===== config.mk =====
export PLATFORM = ihp-sg13g2
export DESIGN_NAME = binarize_stream
export DESIGN_NICKNAME = d
export VERILOG_FILES = /design/src/rtl/binarize_stream.sv
export SDC_FILE = /design/constraint.sdc
export NUM_CORES = 1
export LEC_CHECK = 0
export ABC_CLOCK_PERIOD_IN_PS = 1410
export BUFFER_PORTS_ARGS = -buffer_cell sg13g2_buf_1
export CORE_MARGIN = 17
export CORE_UTILIZATION = 27
export DETAILED_ROUTE_END_ITERATION = 10
export PLACE_DENSITY = 0.87
export SLEW_MARGIN = 10
export SYNTH_ARGS = -nofsm -noshare
export SYNTH_HDL_FRONTEND = slang
export SYNTH_SLANG_ARGS = --single-unit

===== constraint.sdc =====
create_clock -name clk -period 1.41 [get_ports clk]
set_input_delay 0.0705 -clock clk [delete_from_list [all_inputs] [get_ports clk]]
set_output_delay 0.0705 -clock clk [all_outputs]
set_load 0.05 [all_outputs]

===== src/rtl/binarize_stream.sv =====
// binarize_stream: registered, back-pressurable per-channel threshold
// binarizer that maps signed pre-activations to +1/-1 activations.
//
// Parameters
//   DEPTH        input word width per channel (signed, >= 2)
//   TARGET_DEPTH output word width per channel (signed, >= 2)
//   WIDTH        channels per beat (>= 1)
//
// Ports
//   clk, rst      clock; asynchronous active-high reset
//   in_valid      input beat present
//   in_ready      block accepts a beat this cycle
//   in_data       WIDTH x DEPTH signed, channel c at [c*DEPTH +: DEPTH]
//   thr_we        threshold write strobe
//   thr_addr      channel index to write (writes >= WIDTH are dropped)
//   thr_data      signed threshold value
//   out_valid     output beat present
//   out_ready     downstream accepts the beat
//   out_data      WIDTH x TARGET_DEPTH, +1 = 1, -1 = all ones
//   out_bits      bit c set when channel c is +1
//   out_pos_cnt   number of +1 channels in the beat
//
// Build option
//   BINARIZE_THR_EN  when defined, a programmable threshold file is
//                    built; otherwise every threshold is constant 0
//                    (plain sign function) and thr_* are ignored.

module binarize_stream #(
   parameter int DEPTH        = 32,
   parameter int TARGET_DEPTH = 2,
   parameter int WIDTH        = 3,
   localparam int AW = (WIDTH > 1) ? $clog2(WIDTH) : 1,
   localparam int CW = $clog2(WIDTH + 1)
) (
   input  logic                          clk,
   input  logic                          rst,
   input  logic                          in_valid,
   output logic                          in_ready,
   input  logic [WIDTH*DEPTH-1:0]        in_data,
   input  logic                          thr_we,
   input  logic [AW-1:0]                 thr_addr,
   input  logic [DEPTH-1:0]              thr_data,
   output logic                          out_valid,
   input  logic                          out_ready,
   output logic [WIDTH*TARGET_DEPTH-1:0] out_data,
   output logic [WIDTH-1:0]              out_bits,
   output logic [CW-1:0]                 out_pos_cnt
);

   localparam logic [TARGET_DEPTH-1:0] POS = TARGET_DEPTH'(1);
   localparam logic [TARGET_DEPTH-1:0] NEG = '1;

   logic signed [DEPTH-1:0] thr_eff [WIDTH];

`ifdef BINARIZE_THR_EN
   logic signed [DEPTH-1:0] thr [WIDTH];

   // Address decode against every legal index, so an
   // out-of-range address simply matches nothing.
   always_ff @(posedge clk or posedge rst) begin
      if (rst) begin
         for (int i = 0; i < WIDTH; i++)
            thr[i] <= '0;
      end else if (thr_we) begin
         for (int i = 0; i < WIDTH; i++)
            if (thr_addr == AW'(i))
               thr[i] <= thr_data;
      end
   end

   always_comb begin
      for (int i = 0; i < WIDTH; i++)
         thr_eff[i] = thr[i];
   end
`else
   logic unused_thr;
   assign unused_thr = ^{thr_we, thr_addr, thr_data};

   always_comb begin
      for (int i = 0; i < WIDTH; i++)
         thr_eff[i] = '0;
   end
`endif

   // Compare uses the threshold currently in the file, so a
   // write on the accept edge only affects later beats.
   logic [WIDTH-1:0] cmp;

   always_comb begin
      cmp = '0;
      for (int c = 0; c < WIDTH; c++)
         cmp[c] = $signed(in_data[c*DEPTH +: DEPTH]) >= thr_eff[c];
   end

   logic             valid_a;
   logic [WIDTH-1:0] bits_a;
   logic             ready_a;
   logic             accept;
   logic             advance;

   assign ready_a  = !out_valid || out_ready;
   assign in_ready = !valid_a || ready_a;
   assign accept   = in_valid && in_ready;
   assign advance  = valid_a && ready_a;

   always_ff @(posedge clk or posedge rst) begin
      if (rst) begin
         valid_a <= 1'b0;
         bits_a  <= '0;
      end else if (accept) begin
         valid_a <= 1'b1;
         bits_a  <= cmp;
      end else if (advance) begin
         valid_a <= 1'b0;
      end
   end

   logic [CW-1:0]                 cnt_a;
   logic [WIDTH*TARGET_DEPTH-1:0] data_a;

   always_comb begin
      cnt_a  = '0;
      data_a = '0;
      for (int c = 0; c < WIDTH; c++) begin
         cnt_a = cnt_a + CW'(bits_a[c]);
         data_a[c*TARGET_DEPTH +: TARGET_DEPTH] = bits_a[c] ? POS : NEG;
      end
   end

   // Output registers only load on advance, which keeps them
   // frozen for the whole of a downstream stall.
   always_ff @(posedge clk or posedge rst) begin
      if (rst) begin
         out_valid   <= 1'b0;
         out_bits    <= '0;
         out_data    <= '0;
         out_pos_cnt <= '0;
      end else if (advance) begin
         out_valid   <= 1'b1;
         out_bits    <= bits_a;
         out_data    <= data_a;
         out_pos_cnt <= cnt_a;
      end else if (out_ready) begin
         out_valid   <= 1'b0;
      end
   end

endmodule


Word-level counts from Yosys, hierarchy flattened. Cells that the tools add are included.

Flip-flop bits (word level): 16. Output and inout port bits: 13. Input port bits: 135. Logic and storage cells: 26.

Order comparisons: 3. Add/subtract/negate cells: 2. Muxes and demuxes: 7. Reduce and logical (&&, ||, !) cells: 8.

Operator list (number): 32-bit by 1-bit greater-or-equal comparator with 1-bit output, second input constant (3); 2-bit two-way mux (3); 1-bit two-way mux (4); 2-bit nonzero test (2); 1-bit by 1-bit adder with 2-bit output (1); 2-bit by 1-bit adder with 2-bit output (1); 1-bit logical AND (2); 1-bit logical NOT (2); 1-bit logical OR (2).

Longest topological paths before layout. Gate-level depths: netlist of the first run.

Depth in word-level cells: 5. Depth in mapped cells: 3. Mapped depth without buffers: 3.

Worst setup path after synthesis of the first run. No wires, ideal clock.

Path kind: reg-to-reg. From: register out_valid. To: register bits_a[0]. Clock period less this slack: 1.291 ns. Stages on the path, launching flop included: 4. Buffers on the path: 0. Arrival time: 1.173 ns. Data required time: 1.292 ns. Path slack: 0.119 ns. Library setup time: 0.118 ns. Cell sequence: dfrbpq_1 -> nand3b_1 -> and2_1 -> mux2_1.

Longest elaborated chain between the ends: 4.

Ends and longest elaborated chain: start, declared (RTL line 43) `output logic out_valid,`; start signal, assigned (RTL line 134) `out_valid <= 1'b0;`; start signal, assigned (RTL line 139) `out_valid <= 1'b1;`; start signal, assigned (RTL line 144) `out_valid <= 1'b0;`; 1-bit logical NOT (RTL line 101) `assign ready_a = !out_valid || out_ready;`; 1-bit logical OR (RTL line 101); 1-bit logical OR (RTL line 102) `assign in_ready = !valid_a || ready_a;`; named net in_ready (RTL line 38) `output logic in_ready,`; 1-bit logical AND (RTL line 103) `assign accept = in_valid && in_ready;`; end signal, assigned (RTL line 112) `bits_a <= cmp;`; end, declared (RTL line 96) `logic [WIDTH-1:0] bits_a;`.

The timed path passes the listed nets, and every way through them passes these cells. A chain may end at the register's enable or synchronous reset.

Final worst setup path of the first run.
From: register out_valid. To: output port in_ready.

Longest elaborated chain between the ends: 3.

Ends and longest elaborated chain (RTL line): 1-bit logical NOT (101); 1-bit logical OR (101); 1-bit logical OR (102); end, declared (38).

Every way passes these cells.

==> flow_metrics.env, run 1 <==
export IMPL_status="completed"
export IMPL_yosys_area_top_type="dfrbpq_1"
export IMPL_drv_cap=0
export IMPL_worst_pin_slew_ns=0.227
export IMPL_synth_area_mm2=0.00105
export IMPL_numCtsBuffers=3
export IMPL_grt_max_degree=9
export IMPL_dp_hpwl_mm=1.33
export IMPL_muxShareOfSynthArea_pct=15.6
export IMPL_syn_nets=180
export IMPL_die_w_um=96.3
export IMPL_p_per_area_mw_per_mm2=829
export IMPL_maxSlewHeadroom_pct=90.9
export IMPL_synth_cells=45
export IMPL_cts_setup_buffers=0
export IMPL_die_area_mm2=0.00928
export IMPL_cp_end_kind="output pin"
export IMPL_cts_root_buf="buf_2"
export IMPL_wl_per_cell_um=23.5
export IMPL_setup_tns_ns=0
export IMPL_route_detailed_drc=0
export IMPL_synth_compound_gate_area_share_pct=5.19
export IMPL_wl_metal3_um=800
export IMPL_grt_pass1_vias=383
export IMPL_num_vias=358
export IMPL_synth_xor_area_share_pct=2.77
export IMPL_hp_class="input port to flop"
export IMPL_synth_top_area_share_pct=65.4
export IMPL_port_buffers=19
export IMPL_start_util_pct=29.9
export IMPL_ir_drop_uv=3370
export IMPL_required_ns=1.34
export IMPL_synthSimpleGateAreaFrac_pct=7.09
export IMPL_fmax_mhz=1140
export IMPL_core_mm2=0.00351
export IMPL_area_delta_synth_final_pct=15.7
export IMPL_num_io_pins=148
export IMPL_finalMaxSlewViolations=0
export IMPL_firstDrtPassIters=2
export IMPL_cts_tree="built"
export IMPL_cts_buffer_depth=2
export IMPL_hold_violations=0
export IMPL_insertion_delay_ns=0.17
export IMPL_period_share_pct=62.2
export IMPL_htreeDepth=1
export IMPL_antenna_found_initial=0
export IMPL_yosys_register_bits=14
export IMPL_ctsHoldBuffers=0
export IMPL_dieHeight_um=96.3
export IMPL_rows=15
export IMPL_ant_nets=0
export IMPL_rsz0062_at_grt="false"
export IMPL_numClockSinks=14
export IMPL_synth_warnings=1
export IMPL_timing_final_crit_period_ns=0.877
export IMPL_grt_usage_pct=2.75
export IMPL_num_tap_cells=0
export IMPL_place_congestion=0.509
export IMPL_worstSetupStartpointType="flop"
export IMPL_nets=204
export IMPL_wl_metal4_um=9
export IMPL_worstPathMaxFanout=5
export IMPL_arrival_ns=0.81
export IMPL_drtIter0Drc=43
export IMPL_critPathKind="flop to output pin"
export IMPL_fillCellCount=236
export IMPL_fanout_violations=0
export IMPL_finalSetupViolations=0
export IMPL_synth_comb_area_leader="multiplexers"
export IMPL_metal2Wirelength_um=762
export IMPL_wirelength_mm=1.57
export IMPL_ys_types=11
export IMPL_ys_seq_area_share_pct=65.4
export IMPL_clk_pin_slew_ns=0.07
export IMPL_p_leak_nw=147
export IMPL_yosys_top_cells_area="dfrbpq_1 65%, mux2_1 16%, a21oi_1 5.2%"
export IMPL_diodes=0
export IMPL_syn_avg_cell_area_um2=23.3
export IMPL_via_per_inst=5.34
export IMPL_utilization_pct=34.6
export IMPL_grt_ovfl_total=0
export IMPL_grt_first_pass_wirelength_mm=2.61
export IMPL_drive_above_1_share_pct=7.46
export IMPL_fin_skew_ns=0.00467
export IMPL_cts_resized=0
## stage by stage
| step | area (um2) | setup WS [ns] | cells | total power, mW | hold WS [ns] |
|---|---|---|---|---|---|
| final | 1210 | 0.533 | 67 | 1.01 | 0.0256 |
| after global routing | 1210 | 0.449 | 67 | 1.05 | 0.00191 |
| after CTS | 1210 | 0.509 | 67 | 1.02 | 0.0152 |
| after detailed placement | 1190 | 0.567 | 64 | 0.913 | 0.205 |
| after global placement | 1190 | 0.598 | 64 | 0.907 | 0.204 |
| after floorplan | 1050 | 0.119 | 45 | 0.848 | 0.142 |
## worst paths after layout
| kind | start | to | slack [ns] | cells past startpoint |
|---|---|---|---|---|
| hold / removal | in_data[95] | bits_a[2] | 0.03 | 2 |
| max in group asynchronous | rst | out_data[3] | 0.89 | 3 |
| setup / recovery | out_valid | in_ready | 0.53 | 2 |
| hold reg to reg | out_data[4] | out_data[4] | 0.31 | 1 |
| min in group asynchronous | rst | valid_a | 0.23 | 2 |
| setup reg to reg | out_valid | out_bits[2] | 0.57 | 4 |
## per-layer routing
| metal | up-vias | track usage (%) | share of wire, % |
|---|---|---|---|
| Metal1 | 202 | - | - |
| Metal4 | 0 | 0 | 0.57 |
| Metal5 | - | 0 | 0 |
| Metal2 | 154 | 6.33 | 48 |
| Metal3 | 2 | 4.84 | 51 |
## state kept, by name (all words and copies together), names as in the netlist
register,cells
out_data,4
bits_a,3
out_bits,3
out_pos_cnt,2
out_valid,1
valid_a,1
## kinds of logic after synthesis
group,after synthesis
xor gates and xnor gates,2
and+or+nand+nor,7
muxes,9
buffers and inverters,7
DFF,14
AOI/OAI and AO/OA,6
## placed cells by master, fill, tap and decap left out
master,netlist,final
a21oi_1,6,6
buf_1,2,21
dfrbpq_1,14,14
mux2_1,9,9
and2_1,1,1
nand2_2,1,1
buf_2,0,3
nand3b_1,1,1
nand2b_2,1,1
xnor2_1,2,2
nand2b_1,3,3
inv_1,5,5
## critical path, cell delays in order (launching register included)
cell,delay (ns)
dfrbpq_1,0.22
nand3b_1,0.19
buf_1,0.23
## power breakdown
| group | internal (mW) | switching [mW] |
|---|---|---|
| clock | 0.0427 | 0.0681 |
| sequential | 0.623 | 0.0297 |
| combinational | 0.0771 | 0.165 |
| total | 0.743 | 0.263 |
## synthesized netlist by cell type
| cell | number |
|---|---|
| a21oi_1 | 6 |
| and2_1 | 1 |
| buf_1 | 2 |
| dfrbpq_1 | 14 |
| inv_1 | 5 |
| mux2_1 | 9 |
| nand2_2 | 1 |
| nand2b_1 | 3 |
| nand2b_2 | 1 |
| nand3b_1 | 1 |
| xnor2_1 | 2 |
## cell type report
type                       instances  area [um2]  share of cell area, %
clock buffer                       3        27.2                   2.24
inverter                           5        27.2                   2.24
multi-input combinational         24         321                   26.5
sequential                        14         686                   56.5
timing repair buffer              21         152                   12.6
Power figures use the tool's default switching activity.
==> run 2, diff against run 1 <==
--- a/config.mk
+++ b/config.mk
@@ -5,12 +5,13 @@
 export SDC_FILE = /design/constraint.sdc
 export NUM_CORES = 1
 export LEC_CHECK = 0
-export ABC_CLOCK_PERIOD_IN_PS = 1410
+export ABC_AREA = 1
+export ABC_CLOCK_PERIOD_IN_PS = 800
 export BUFFER_PORTS_ARGS = -buffer_cell sg13g2_buf_1
 export CORE_MARGIN = 17
-export CORE_UTILIZATION = 27
+export CORE_UTILIZATION = 23
 export DETAILED_ROUTE_END_ITERATION = 10
-export PLACE_DENSITY = 0.87
+export PLACE_DENSITY = 0.78
 export SLEW_MARGIN = 10
 export SYNTH_ARGS = -nofsm -noshare
 export SYNTH_HDL_FRONTEND = slang
==> constraint.sdc (replaced) <==
create_clock -name clk -period 0.8 [get_ports clk]
set_input_delay 0.04 -clock clk [delete_from_list [all_inputs] [get_ports clk]]
set_output_delay 0.04 -clock clk [all_outputs]
set_load 0.05 [all_outputs]
==> run 2 against run 1 <==
  * Combinational power grew 110%
  * Critical path depth grew 1
  * Synthesized area grew 1.6%
  * Core utilization shrank 4.3 points
  * Synthesized cell count grew 36%
  * Via count grew 26%
  * Non-clock buffer count grew 6
  * First-iteration DRC count shrank 14%
  * Hold slack gained 0.041 ns
==> flow_metrics.env, run 2 <==
export IMPL_yosys_area_top_type="dfrbpq_1"
export IMPL_wl_metal4_um=16
export IMPL_worstPathMaxFanout=3
export IMPL_timing_final_crit_period_ns=0.718
export IMPL_numCtsBuffers=3
export IMPL_diodes=0
export IMPL_hold_violations=0
export IMPL_place_area_mm2=0.00120
export IMPL_status="completed"
export IMPL_arrival_ns=0.68
export IMPL_fillCellCount=304
export IMPL_worst_pin_slew_ns=0.228
export IMPL_grt_usage_pct=2.70
export IMPL_synth_area_mm2=0.00107
export IMPL_grt_max_degree=9
export IMPL_drv_cap=0
export IMPL_utilization_pct=30.2
export IMPL_synthFlopType="dfrbpq_1"
export IMPL_yosysMostFrequentCell="nand2_1"
export IMPL_synth_cells=61
export IMPL_ir_drop_uv=4340
export IMPL_required_ns=0.76
export IMPL_num_vias=451
export IMPL_cts_buffer_depth=2
export IMPL_synth_warnings=1
export IMPL_clk_pin_slew_ns=0.07
export IMPL_fmax_mhz=1390
export IMPL_synth_top_area_share_pct=64.4
export IMPL_wirelength_mm=1.83
export IMPL_yosys_top_cells_area="dfrbpq_1 64%, nand2_1 12%, o21ai_1 9.4%"
export IMPL_route_detailed_drc=0
export IMPL_fanout_violations=0
export IMPL_ys_top_cells_by_count="18 x nand2_1, 14 x dfrbpq_1, 11 x o21ai_1, 6 x inv_1"
export IMPL_antenna_found_initial=0
export IMPL_period_share_pct=89.8
export IMPL_finalSetupViolations=0
export IMPL_num_tap_cells=0
export IMPL_die_area_mm2=0.0104
export IMPL_metal2Wirelength_um=985
export IMPL_die_w_um=102
export IMPL_largest_reg_flops=4
export IMPL_grt_ovfl_total=0
export IMPL_yosys_register_bits=14
export IMPL_fin_total_pwr_mw=1.93
export IMPL_syn_avg_cell_area_um2=17.5
export IMPL_ant_nets=0
export IMPL_wl_per_cell_um=20.6
export IMPL_fin_ws_ns=0.0816
export IMPL_cts_root_buf="buf_2"
export IMPL_firstDrtPassIters=3
export IMPL_via_per_inst=5.07
export IMPL_p_leak_nw=192
export IMPL_finalMaxSlewViolations=0
export IMPL_setup_tns_ns=0
export IMPL_final_area_mm2=0.00132
export IMPL_wl_metal3_um=830
export IMPL_cts_tree="built"
export IMPL_highest_layer="Metal4"
export IMPL_dieHeight_um=102
export IMPL_rows=17
export IMPL_insertion_delay_ns=0.17
export IMPL_mostFrequentLayoutCell="buf_1"
export IMPL_regMostFlops="out_data"
export IMPL_final_cell_mix="20 x buf_1, 18 x nand2_1, 13 x dfrbpq_1, 11 x o21ai_1"
export IMPL_core_mm2=0.00435
export IMPL_drtIter0Drc=37
export IMPL_reg_top3="out_data: 4 flops, bits_a: 3 flops, out_bits: 3 flops"
export IMPL_pre_cts_ws_ns=0.0932
export IMPL_fin_skew_ns=0.00187
export IMPL_syn_nets=196
export IMPL_critPathKind="flop to output pin"
export IMPL_ys_types=11
export IMPL_start_util_pct=24.5
export IMPL_hp_class="input port to flop"
export IMPL_p_per_area_mw_per_mm2=1470
export IMPL_numClockSinks=14
export IMPL_drive_above_1_share_pct=14.6
export IMPL_grt_first_pass_wirelength_mm=3.04
export IMPL_htreeDepth=1
export IMPL_ys_seq_area_share_pct=64.4
export IMPL_nets=225
export IMPL_cp_end_kind="output pin"
export IMPL_place_congestion=0.473
export IMPL_worstSetupStartpointType="flop"
export IMPL_num_io_pins=148
export IMPL_grt_pass1_vias=464
export IMPL_maxSlewHeadroom_pct=90.9
export IMPL_port_buffers=19
export IMPL_dp_hpwl_mm=1.53
export IMPL_area_delta_synth_final_pct=23.5
## run 2: cell count changes in the layout (fill, tap and decap cells not counted), moves of 3 or more
cell,previous run,this run
o21ai_1,0,11
nand2_1,0,18
buf_2,3,6
mux2_1,9,0
nand3_1,0,3
a21oi_1,6,0
dlygate4sd3_1,0,3
## run 2: per-stage QoR
step,hold slack [ns],instances
6_report,0.0661,89
5_1_grt,0.0676,89
4_1_cts,0.0000176,86
3_5_place_dp,0.187,80
3_3_place_gp,0.185,80
2_1_floorplan,0.122,61
## run 2: worst paths after layout
kind                                   from             end  slack, ns  cells after the start
worst max-delay path                valid_a        in_ready       0.08                      3
worst min-delay path               in_valid         valid_a       0.07                      3
worst max register to register      valid_a       bits_a[1]       0.11                      5
worst min register to register  out_bits[2]     out_bits[2]       0.30                      2
max in group asynchronous               rst     out_data[3]       0.39                      3
min in group asynchronous               rst  out_pos_cnt[0]       0.23                      2
## run 2: worst max-delay path, cell delays in order (launching register included)
cell and delay [ns]:
dfrbpq_1 0.22, nand3_1 0.09, buf_4 0.10, buf_4 0.10
## run 2: kinds of logic (layout without fill, tap and decap cells)
logic type	after synthesis	in the layout	synth area share [%]
buf+inv	10	38	6.81
simple gates	26	26	19.4
compound gates	11	11	9.37
flops	14	14	64.4
## run 2: what timing repair did
action                     4_1_cts  5_1_grt
pin swaps                        0        2
setup endpoints to repair        1        8
hold endpoints to repair         2        1
resized for setup                1        3
hold buffers                     2        1
setup buffers                    0        2
## run 2: power by group
group	internal, mW	switching, mW
clock	0.0892	0.130
combinational	0.131	0.376
sequential	1.14	0.0635
total	1.36	0.569
## run 2: final cells by class
| type | instances | area [um2] | area share (%) |
|---|---|---|---|
| Clock buffer | 4 | 34.5 | 2.62 |
| Inverter | 7 | 43.5 | 3.31 |
| Multi-Input combinational cell | 37 | 307 | 23.3 |
| Sequential cell | 14 | 688 | 52.3 |
| Timing Repair Buffer | 27 | 243 | 18.5 |
## run 2: layer usage
metal / vias up / global-route usage (%)
Metal5: - / 0
Metal2: 189 / 7.52
Metal3: 4 / 3.80
Metal4: 0 / 0
Metal1: 258 / -
==> run 3, diff against run 2 <==
--- a/config.mk
+++ b/config.mk
@@ -6,12 +6,12 @@
 export NUM_CORES = 1
 export LEC_CHECK = 0
 export ABC_AREA = 1
-export ABC_CLOCK_PERIOD_IN_PS = 800
+export ABC_CLOCK_PERIOD_IN_PS = 900
 export BUFFER_PORTS_ARGS = -buffer_cell sg13g2_buf_1
 export CORE_MARGIN = 17
-export CORE_UTILIZATION = 23
+export CORE_UTILIZATION = 27
 export DETAILED_ROUTE_END_ITERATION = 10
-export PLACE_DENSITY = 0.78
+export PLACE_DENSITY = 0.86
 export SLEW_MARGIN = 10
 export SYNTH_ARGS = -nofsm -noshare
 export SYNTH_HDL_FRONTEND = slang
==> constraint.sdc (replaced) <==
create_clock -name clk -period 0.9 [get_ports clk]
set_input_delay 0.045 -clock clk [delete_from_list [all_inputs] [get_ports clk]]
set_output_delay 0.045 -clock clk [all_outputs]
set_load 0.05 [all_outputs]
==> run 3 against run 2 <==
  * Cell area shrank 3.7%
  * Combinational power is 13% lower
  * Clock skew about the same
  * Core utilization grew 3.3 points
  * Via count shrank 5.8%
  * Wire length down 8.6%
  * Critical path depth shrank 1
  * Critical path type unchanged
  * Critical endpoint unchanged
==> flow_metrics.env, run 3 (synthesized netlist as in run 2, its figures left out) <==
export IMPL_status="completed"
export IMPL_firstDrtPassIters=2
export IMPL_start_util_pct=28.2
export IMPL_startpoint="valid_a"
export IMPL_cts_resized=0
export IMPL_critPathTopFamily="buffers and inverters"
export IMPL_critPathKind="flop to output pin"
export IMPL_port_buffers=19
export IMPL_fin_skew_ns=0.00192
export IMPL_hold_depth=2
export IMPL_area_delta_synth_final_pct=18.9
export IMPL_r2r_start="out_valid"
export IMPL_wirelength_mm=1.68
export IMPL_maxSlewHeadroom_pct=91.0
export IMPL_num_vias=425
export IMPL_ir_drop_uv=4230
export IMPL_wl_per_cell_um=19.7
export IMPL_drv_cap=0
export IMPL_cp_end_kind="output pin"
export IMPL_numCtsBuffers=3
export IMPL_period_share_pct=86.7
export IMPL_p_per_area_mw_per_mm2=1350
export IMPL_clk_pin_slew_ns=0.07
export IMPL_insertion_delay_ns=0.17
export IMPL_cp_cell_sequence="nand3_1, buf_1"
export IMPL_final_area_mm2=0.00127
export IMPL_drive_above_1_share_pct=11.8
export IMPL_hold_violations=0
export IMPL_p_leak_nw=160
export IMPL_mostFrequentLayoutCell="buf_1"
export IMPL_dp_hpwl_mm=1.42
export IMPL_finalHoldWorstSlack_ns=0.00545
export IMPL_worst_pin_slew_ns=0.227
export IMPL_cts_buffer_depth=2
export IMPL_num_io_pins=148
export IMPL_die_w_um=96.8
export IMPL_worst_path_max_delay_cell="buf_1"
export IMPL_worstPathMaxFanout=3
export IMPL_place_congestion=0.505
export IMPL_timing_final_crit_period_ns=0.780
export IMPL_largest_reg_flops=4
export IMPL_fmax_mhz=1280
export IMPL_wl_metal4_um=0
export IMPL_fanout_violations=0
export IMPL_path_buf_inv=1
export IMPL_r2r_cells=4
export IMPL_metal2Wirelength_um=866
export IMPL_dpl_cell_count=80
export IMPL_core_mm2=0.00377
export IMPL_multiInputGateArea_um2=307
export IMPL_regArea_um2=688
export IMPL_wl_metal3_um=808
export IMPL_arrival_ns=0.74
export IMPL_regMostFlops="out_data"
export IMPL_crit_cells=2
export IMPL_grt_pass1_vias=488
export IMPL_drtIter0Drc=39
export IMPL_finalMaxSlewViolations=0
export IMPL_fin_total_pwr_mw=1.71
export IMPL_ctsHoldBuffers=0
export IMPL_nets=221
export IMPL_reg_top3="out_data: 4 flops, bits_a: 3 flops, out_bits: 3 flops"
export IMPL_grt_usage_pct=2.78
export IMPL_cts_root_buf="buf_2"
export IMPL_htreeDepth=1
export IMPL_required_ns=0.85
export IMPL_rsz0062_at_grt="false"
export IMPL_grt_first_pass_wirelength_mm=2.82
export IMPL_stdcell_count=85
export IMPL_dieHeight_um=96.8
export IMPL_route_detailed_drc=0
export IMPL_via_per_inst=5.00
export IMPL_critPathMaxStageDelay_ns=0.22
export IMPL_numClockSinks=14
export IMPL_num_tap_cells=0
export IMPL_hp_class="input port to flop"
export IMPL_place_area_mm2=0.00122
export IMPL_cts_setup_buffers=0
export IMPL_diodes=0
export IMPL_ant_nets=0
export IMPL_final_cell_mix="21 x buf_1, 18 x nand2_1, 13 x dfrbpq_1, 11 x o21ai_1, 6 x inv_1"
export IMPL_cts_tree="built"
export IMPL_grt_ovfl_total=0
export IMPL_rows=16
export IMPL_hp_start="in_data[95]"
export IMPL_grt_max_degree=9
export IMPL_finalSetupViolations=0
export IMPL_fillCellCount=257
export IMPL_die_area_mm2=0.00937
export IMPL_worstSetupStartpointType="flop"
export IMPL_antenna_found_initial=0
-- run 3: cell count changes in the layout (fill, tap and decap cells not counted), sizes merged --
cell	delta
buf	-2
dlygate4sd3	-2
-- run 3: path summary, 6_finish.rpt --
kind	end	slack, ns
hold reg to reg	out_bits[0]	0.30
min in group asynchronous	bits_a[1]	0.25
max in group asynchronous	out_bits[0]	0.53
hold / removal	bits_a[2]	0.005
setup reg to reg	out_data[5]	0.20
setup / recovery	in_ready	0.12
-- run 3: area by class of cell --
class,count,area share (%)
sequential,14,54.3
multi-input combinational,37,24.2
clock buffer,4,2.72
timing repair buffer,23,15.3
inverter,7,3.44
-- run 3: metal layers --
layer	track usage, %	up-vias	share of wire (%)
Metal5	0	-	0
Metal4	0	0	0
Metal3	4.55	0	48
Metal2	6.87	175	52
Metal1	-	250	-
-- run 3: through the flow --
stage | TNS (ns) | util, % | setup slack, ns
2_1_floorplan | -0.672 | - | -0.180
3_3_place_gp | 0 | 32.2 | 0.244
3_5_place_dp | 0 | 32.2 | 0.219
4_1_cts | 0 | 33.1 | 0.105
5_1_grt | 0 | 33.6 | 0.0540
6_report | 0 | 33.6 | 0.120
-- run 3: worst register-to-register path, delay by kind of cell, from the launching register on --
kind	cells	stage delay, ns
compound gates	1	0.11
buf+inv	1	0.12
flops	1	0.21
simple gates	2	0.14
-- run 3: power breakdown --
group          internal, mW  switching, mW  total [mW]
clock network        0.0793          0.116       0.195
registers              1.02         0.0537        1.07
logic                 0.105          0.335       0.440
total                  1.20          0.505        1.71
